===== src/rtl/pipeline_hazard_ctrl.sv =====
// Hazard/sequencing controller beside the ID stage of the 5-stage MIPS pipeline.
// Define PIPE_CTRL_MULDIV_EN to build in the multiply/divide stall sequencer (MD_WAIT, md_cnt).
module pipeline_hazard_ctrl #(
  parameter int MD_CYCLES = 8,
  parameter int PERF_W    = 32
) (
  input  logic              clk_i,
  input  logic              rst_i,
  input  logic [4:0]        id_rs_i,
  input  logic [4:0]        id_rt_i,
  input  logic              id_uses_rt_i,
  input  logic              id_md_i,
  input  logic              ex_memread_i,
  input  logic [4:0]        ex_rd_i,
  input  logic              branch_taken_i,
  output logic              pc_write_o,
  output logic              if_id_keep_o,
  output logic              if_id_clear_o,
  output logic              id_ex_clear_o,
  output logic              md_go_o,
  output logic              md_abort_o,
  output logic              md_busy_o,
  output logic [PERF_W-1:0] stall_cnt_o,
  output logic [PERF_W-1:0] flush_cnt_o
);

  localparam logic [PERF_W-1:0] CNT_ONE = {{(PERF_W-1){1'b0}}, 1'b1};

  function automatic logic [PERF_W-1:0] sat_inc(input logic [PERF_W-1:0] v);
    sat_inc = (v == {PERF_W{1'b1}}) ? v : v + CNT_ONE;
  endfunction

  logic rs_hit;
  logic rt_hit;
  logic load_use;

  assign rs_hit   = (ex_rd_i == id_rs_i);
  assign rt_hit   = id_uses_rt_i && (ex_rd_i == id_rt_i);
  assign load_use = ex_memread_i && (ex_rd_i != 5'd0) && (rs_hit || rt_hit);

`ifdef PIPE_CTRL_MULDIV_EN

  typedef enum logic {
    RUN     = 1'b0,
    MD_WAIT = 1'b1
  } state_t;

  localparam logic [5:0] MD_LOAD = 6'(MD_CYCLES - 1);

  state_t     state_q;
  state_t     state_d;
  logic [5:0] md_cnt_q;
  logic [5:0] md_cnt_d;

  always_ff @(posedge clk_i or posedge rst_i) begin
    if (rst_i) begin
      state_q  <= RUN;
      md_cnt_q <= 6'd0;
    end else begin
      state_q  <= state_d;
      md_cnt_q <= md_cnt_d;
    end
  end

  // The reset branch keeps the pipeline flushed and the PC frozen while rst_i is high.
  always_comb begin
    state_d       = state_q;
    md_cnt_d      = md_cnt_q;
    pc_write_o    = 1'b1;
    if_id_keep_o  = 1'b0;
    if_id_clear_o = 1'b0;
    id_ex_clear_o = 1'b0;
    md_go_o       = 1'b0;
    md_abort_o    = 1'b0;
    if (rst_i) begin
      pc_write_o    = 1'b0;
      if_id_clear_o = 1'b1;
      id_ex_clear_o = 1'b1;
    end else if (branch_taken_i) begin
      if_id_clear_o = 1'b1;
      id_ex_clear_o = 1'b1;
      md_abort_o    = (state_q == MD_WAIT);
      state_d       = RUN;
      md_cnt_d      = 6'd0;
    end else begin
      case (state_q)
        RUN: begin
          if (load_use) begin
            pc_write_o    = 1'b0;
            if_id_keep_o  = 1'b1;
            id_ex_clear_o = 1'b1;
          end else if (id_md_i) begin
            pc_write_o    = 1'b0;
            if_id_keep_o  = 1'b1;
            id_ex_clear_o = 1'b1;
            md_go_o       = 1'b1;
            state_d       = MD_WAIT;
            md_cnt_d      = MD_LOAD;
          end
        end
        MD_WAIT: begin
          // md_cnt == 0 is the release cycle: the mul/div instruction leaves ID.
          if (md_cnt_q != 6'd0) begin
            pc_write_o    = 1'b0;
            if_id_keep_o  = 1'b1;
            id_ex_clear_o = 1'b1;
            md_cnt_d      = md_cnt_q - 6'd1;
          end else begin
            state_d = RUN;
          end
        end
        default: begin
          state_d  = RUN;
          md_cnt_d = 6'd0;
        end
      endcase
    end
  end

  assign md_busy_o = (state_q == MD_WAIT);

`else

  logic unused_md;
  assign unused_md = id_md_i;

  always_comb begin
    pc_write_o    = 1'b1;
    if_id_keep_o  = 1'b0;
    if_id_clear_o = 1'b0;
    id_ex_clear_o = 1'b0;
    if (rst_i) begin
      pc_write_o    = 1'b0;
      if_id_clear_o = 1'b1;
      id_ex_clear_o = 1'b1;
    end else if (branch_taken_i) begin
      if_id_clear_o = 1'b1;
      id_ex_clear_o = 1'b1;
    end else if (load_use) begin
      pc_write_o    = 1'b0;
      if_id_keep_o  = 1'b1;
      id_ex_clear_o = 1'b1;
    end
  end

  assign md_go_o    = 1'b0;
  assign md_abort_o = 1'b0;
  assign md_busy_o  = 1'b0;

`endif

  logic [PERF_W-1:0] stall_cnt_q;
  logic [PERF_W-1:0] flush_cnt_q;

  always_ff @(posedge clk_i or posedge rst_i) begin
    if (rst_i) begin
      stall_cnt_q <= '0;
      flush_cnt_q <= '0;
    end else begin
      if (!pc_write_o) begin
        stall_cnt_q <= sat_inc(stall_cnt_q);
      end
      if (branch_taken_i) begin
        flush_cnt_q <= sat_inc(flush_cnt_q);
      end
    end
  end

  assign stall_cnt_o = stall_cnt_q;
  assign flush_cnt_o = flush_cnt_q;

endmodule


===== config.mk =====
export PLATFORM = asap7
export DESIGN_NAME = pipeline_hazard_ctrl
export DESIGN_NICKNAME = d
export VERILOG_FILES = /design/src/rtl/pipeline_hazard_ctrl.sv
export SDC_FILE = /design/constraint.sdc
export NUM_CORES = 1
export LEC_CHECK = 0
export ABC_AREA = 1
export BUFFER_PORTS_ARGS = -buffer_cell BUFx2_ASAP7_75t_R
export CAP_MARGIN = 20
export CORE_MARGIN = 1
export CORE_UTILIZATION = 40
export CORNER = TC
export CTS_CLUSTER_DIAMETER = 15
export CTS_CLUSTER_SIZE = 8
export DETAILED_ROUTE_END_ITERATION = 6
export HOLD_SLACK_MARGIN = 10.0
export PLACE_DENSITY = 0.6
export SYNTH_ARGS = -nofsm -noshare
export SYNTH_HDL_FRONTEND = slang
export SYNTH_SLANG_ARGS = --single-unit

===== constraint.sdc =====
# times in ps, capacitances in fF
create_clock -name clk_i -period 480 [get_ports clk_i]
set_input_delay 0 -clock clk_i [delete_from_list [all_inputs] [get_ports clk_i]]
set_output_delay 0 -clock clk_i [all_outputs]
set_load 5 [all_outputs]

### Word-level counts from Yosys, hierarchy flattened

Index checks and enable logic that the tools add are counted.

| operators by class | value |
|---|---|
| equal/unequal tests | 4 |
| reduce and logical (&&, ||, !) cells | 7 |
| bitwise operators | 3 |
| muxes and demuxes | 10 |
| $add $sub $neg | 2 |

Operators by type and width:

| operator | number |
|---|---|
| $add 32x1->32 const B | 2 |
| $eq 32x32->1 const B | 2 |
| $eq 5x5->1 | 2 |
| $mux 1 | 10 |
| $reduce_bool 5->1 | 1 |
| $reduce_and 2->1 | 2 |
| $logic_and 1x1->1 | 3 |
| $not 1->1 | 3 |
| $logic_or 1x1->1 | 1 |

| word-level totals | value |
|---|---|
| flip-flop bits (word level) | 64 |
| output and inout port bits | 71 |
| word-level logic and storage cells | 28 |
| bits of input ports | 21 |

### Logic depth before layout (Yosys ltp)

| logic depth | value |
|---|---|
| word-level depth | 9 |
| depth in mapped cells | 11 |
| gate-level depth less buffers | 9 |

### Worst setup path after synthesis

No wires, ideal clock.

| timing path | value |
|---|---|
| path type | input to register |
| start | in rst_i |
| end | reg stall_cnt_q[10], in the netlist stall_cnt_o[10] |
| arrival time | 367.2 ps |
| setup time | 8.4 ps |
| stages | 6 |
| slack | 104.4 ps |
| data required time | 471.6 ps |
| path buffers | 2 |
| path through | INVx1 OAI21x1 NAND2x1 BUFx6f BUFx6f OAI21x1 |

| between the ends | value |
|---|---|
| cells in the longest elaborated chain, start to end | 3 |

Ends and longest elaborated chain:

| element | line | RTL |
|---|---|---|
| start, declared | 8 | `input logic rst_i,` |
| $mux 1 | 132 | `if (rst_i) begin` |
| $not 1->1 (no source line) | - |  |
| $reduce_and 2->1 (no source line) | - |  |
| end signal, assigned | 161 | `stall_cnt_q <= sat_inc(stall_cnt_q);` |
| end, declared | 152 | `logic [PERF_W-1:0] stall_cnt_q;` |

Every way passes these cells.
A chain may end at the register's enable or synchronous reset.

### Worst setup path in the final report

| timing path | value |
|---|---|
| start | reg stall_cnt_q[0], in the netlist stall_cnt_o[0] |
| end | reg stall_cnt_q[30], in the netlist stall_cnt_o[30] |

| between the ends | value |
|---|---|
| cells in the longest elaborated chain, start to end | 3 |

Ends and longest elaborated chain:

| element |
|---|
| branches (longest 3 deep; another with $add 32x1->32) |

Several ways; the timed one is not identified.

==> results_dict.tcl <==
set metrics [dict create \
    critPathTopFamily "simple AND/OR/NAND/NOR gates" \
    drive_above_1_share_pct 27.2 \
    syn2layout_area_growth_pct 19.1 \
    slew-limit-headroom_pct 39.1 \
    antennaDiodeCount 0 \
    finClkSkew_ps 4.72 \
    htree_levels 3 \
    grt_usage_pct 7.08 \
    slowest_stage "DFFASRHQNx1" \
    die_x_um 15.2 \
    initial_core_util_pct 40.7 \
    avgViaCountPerCell 6.09 \
    status "completed" \
    cts_tree "built" \
    power.density_nw_per_um2 4990 \
    core_area_um2 170 \
    dr.pass1.iters 4 \
    insertion_delay_ps 63 \
    die_y_um 15.2 \
    pre_cts_ws_ps 114 \
    port_buffers 87 \
    grt-ovfl-total 0 \
    worst_slew_pin_slew_ps 195 \
    min_period_ps 367 \
    yosysWarnings 1 \
    leakagePower_uw 0.0620 \
    post-route-period-util_pct 76.4 \
    detail-route-antenna-nets 0 \
    synth_area_leader_cell "DFFASRHQNx1" \
    wirelength_um 1280 \
    row_count 48 \
    clockRootBuffer "BUFx4" \
    power_uw 411 \
    cp-start-kind "flip-flop" \
    numCtsBuffers 9 \
    hold_path_class "input port to flip-flop" \
    endpoint_kind "flip-flop" \
    crit_fanout 30 \
    setup_violations 0 \
    drc 0 \
    clockBufferDepth 2 \
    gp_congestion 0.559 \
    syn_area_per_cell_um2 0.132 \
    grt_pass1_vias 4612 \
    drt_iter0_markers 64 \
    synthTopCellsByArea "DFFASRHQNx1 35%, OAI21x1 13%, NOR2x1 10%" \
    synth_cells 525 \
    cts_num_sinks 64 \
    max_freq_mhz 2730 \
    setup_ws_ps 113 \
    hold_viol 0 \
    yosys.area.top_type_share_pct 35.1 \
    crit_buf_inv 1 \
    hpwl_um 961 \
    whs_ps 14.2 \
    ys_types 30 \
    pin_count 92 \
    tns_ps 0 \
    max_stage_delay_ps 85 \
    grt_pass1_wl_um 2110 \
    die_area_um2 230 \
    rsz0062_at_grt "no" \
    grt_max_degree 65 \
    synthArstFlopShare_pct 100 \
    ys_ff_latch 64 \
    ir_drop_mv 1.82 \
    synthFlopType "DFFASRHQNx1" \
    crit_chain "NOR3x2 -> NAND2x2 -> NOR2x2 -> NAND3x2 -> NOR3x1 -> BUFx3 -> OAI21x1 -> OAI21x1" \
    wl_per_cell_um 1.64 \
    drv_cap 0 \
    arrival_ps 422 \
    cpMostUsedCell "OAI21x1" \
    synth_most_common_cell "INVx1" \
    critical_path_required_ps 535 \
    final_nets 702 \
    path_class "flip-flop to flip-flop" \
    vias 4755 \
    path_clk_slew_ps 22 \
    fin_util_pct 48.4 \
    ys_top_cells_by_count "90 x INVx1, 81 x NOR2x1, 79 x OAI21x1, 64 x DFFASRHQNx1, 43 x NAND2x1" \
    syn-cell-area_um2 69.2 \
    slew_viol_final 0 \
    ys_seq_area_share_pct 35.1 \
]
-- metal layers --
metal  part of all wire (%)  vias up  global-route usage, %  routed length (um)
M1                        -     1868                      -                   -
M2                       40     2616                   15.8                 509
M3                       48      218                   13.9                 618
M4                      8.6       53                   2.67                 110
M5                      3.4        0                   2.32                  43
M6                        0        0                      0                   0
M7                        0        -                      0                   0
-- cell families (layout without fill, tap and decap cells) --
logic type | after synthesis | after routing | synth area share, %
other cells | 2 | 67 | 0.126
simple gates | 201 | 201 | 29.7
flops | 64 | 64 | 35.1
compound gates | 99 | 99 | 16.3
xor+xnor | 44 | 44 | 10.2
buf+inv | 115 | 210 | 8.60
-- path summary, 6_finish.rpt --
| path | startpoint | end | cells past startpoint | slack [ps] |
|---|---|---|---|---|
| setup reg to reg | stall_cnt_o[0] | stall_cnt_o[30] | 8 | 113 |
| hold reg to reg | flush_cnt_o[11] | flush_cnt_o[11] | 1 | 58 |
| max in group asynchronous | rst_i | stall_cnt_o[14] | 4 | 413 |
| min in group asynchronous | rst_i | flush_cnt_o[26] | 4 | 20 |
| setup / recovery | stall_cnt_o[0] | stall_cnt_o[30] | 8 | 113 |
| hold / removal | branch_taken_i | flush_cnt_o[26] | 5 | 14 |
-- flip-flops by register name (all words and copies together) (netlist names) --
register	count
stall_cnt_o	32
flush_cnt_o	32
-- worst reg2reg max path: cells and delay by family, from the launching register on --
family | cells | stage delay (ps)
AND/OR/NAND/NOR | 5 | 154
flip-flops | 1 | 85
buffers and inverters | 1 | 63
AO/OA/AOI/OAI | 2 | 57
-- per-stage QoR --
step                      cells  cell area, um^2
after detailed placement    761             80.2
after global placement      761             80.2
after floorplan             590             72.0
after CTS                   781             82.4
after global routing        781             82.4
final                       781             82.4
-- cell usage in the layout (no fill, tap or decap), types with 3 or more instances in the layout --
cell type    Yosys  final
BUFx3            2      5
OR3x1           10     10
NAND2x1         43     43
INVx1           90     89
NAND3x2          3      3
OR4x1            3      3
INVx2            7      8
NOR3x1           8      8
XNOR2x2          3      3
NAND3x1         18     18
AND3x1          17     17
AND2x2          11     11
AOI21x1          8      8
XOR2x2          41     41
AO21x1           9      9
OAI21x1         79     79
TIEHIx1          1     64
NOR2x1          81     81
DFFASRHQNx1     64     64
BUFx4            0      9
TIELOx1          1      3
BUFx2           12     93
-- timing repair --
action                     in CTS  in global routing
setup buffers                   0                  0
setup endpoints to repair       0                  0
hold endpoints to repair       72                  0
hold buffers                    5                  0
resized for setup               0                  0
-- report_power, final --
part	internal [uW]	switching, uW
Clock	67.8	57.9
Combinational	48.9	95.5
Sequential	123	17.2
Total	240	171
-- layout make-up --
cell class	count	area [um^2]
Clock buffer	14	1.75
Clock inverter	1	0.0875
Fill cell	915	87.7
Inverter	97	4.36
Multi-Input combinational cell	344	38.9
Sequential cell	64	24.3
Tap cell	96	2.80
Tie cell	67	2.93
Timing Repair Buffer	98	7.29
No activity file was read; power rests on OpenSTA's default activity.
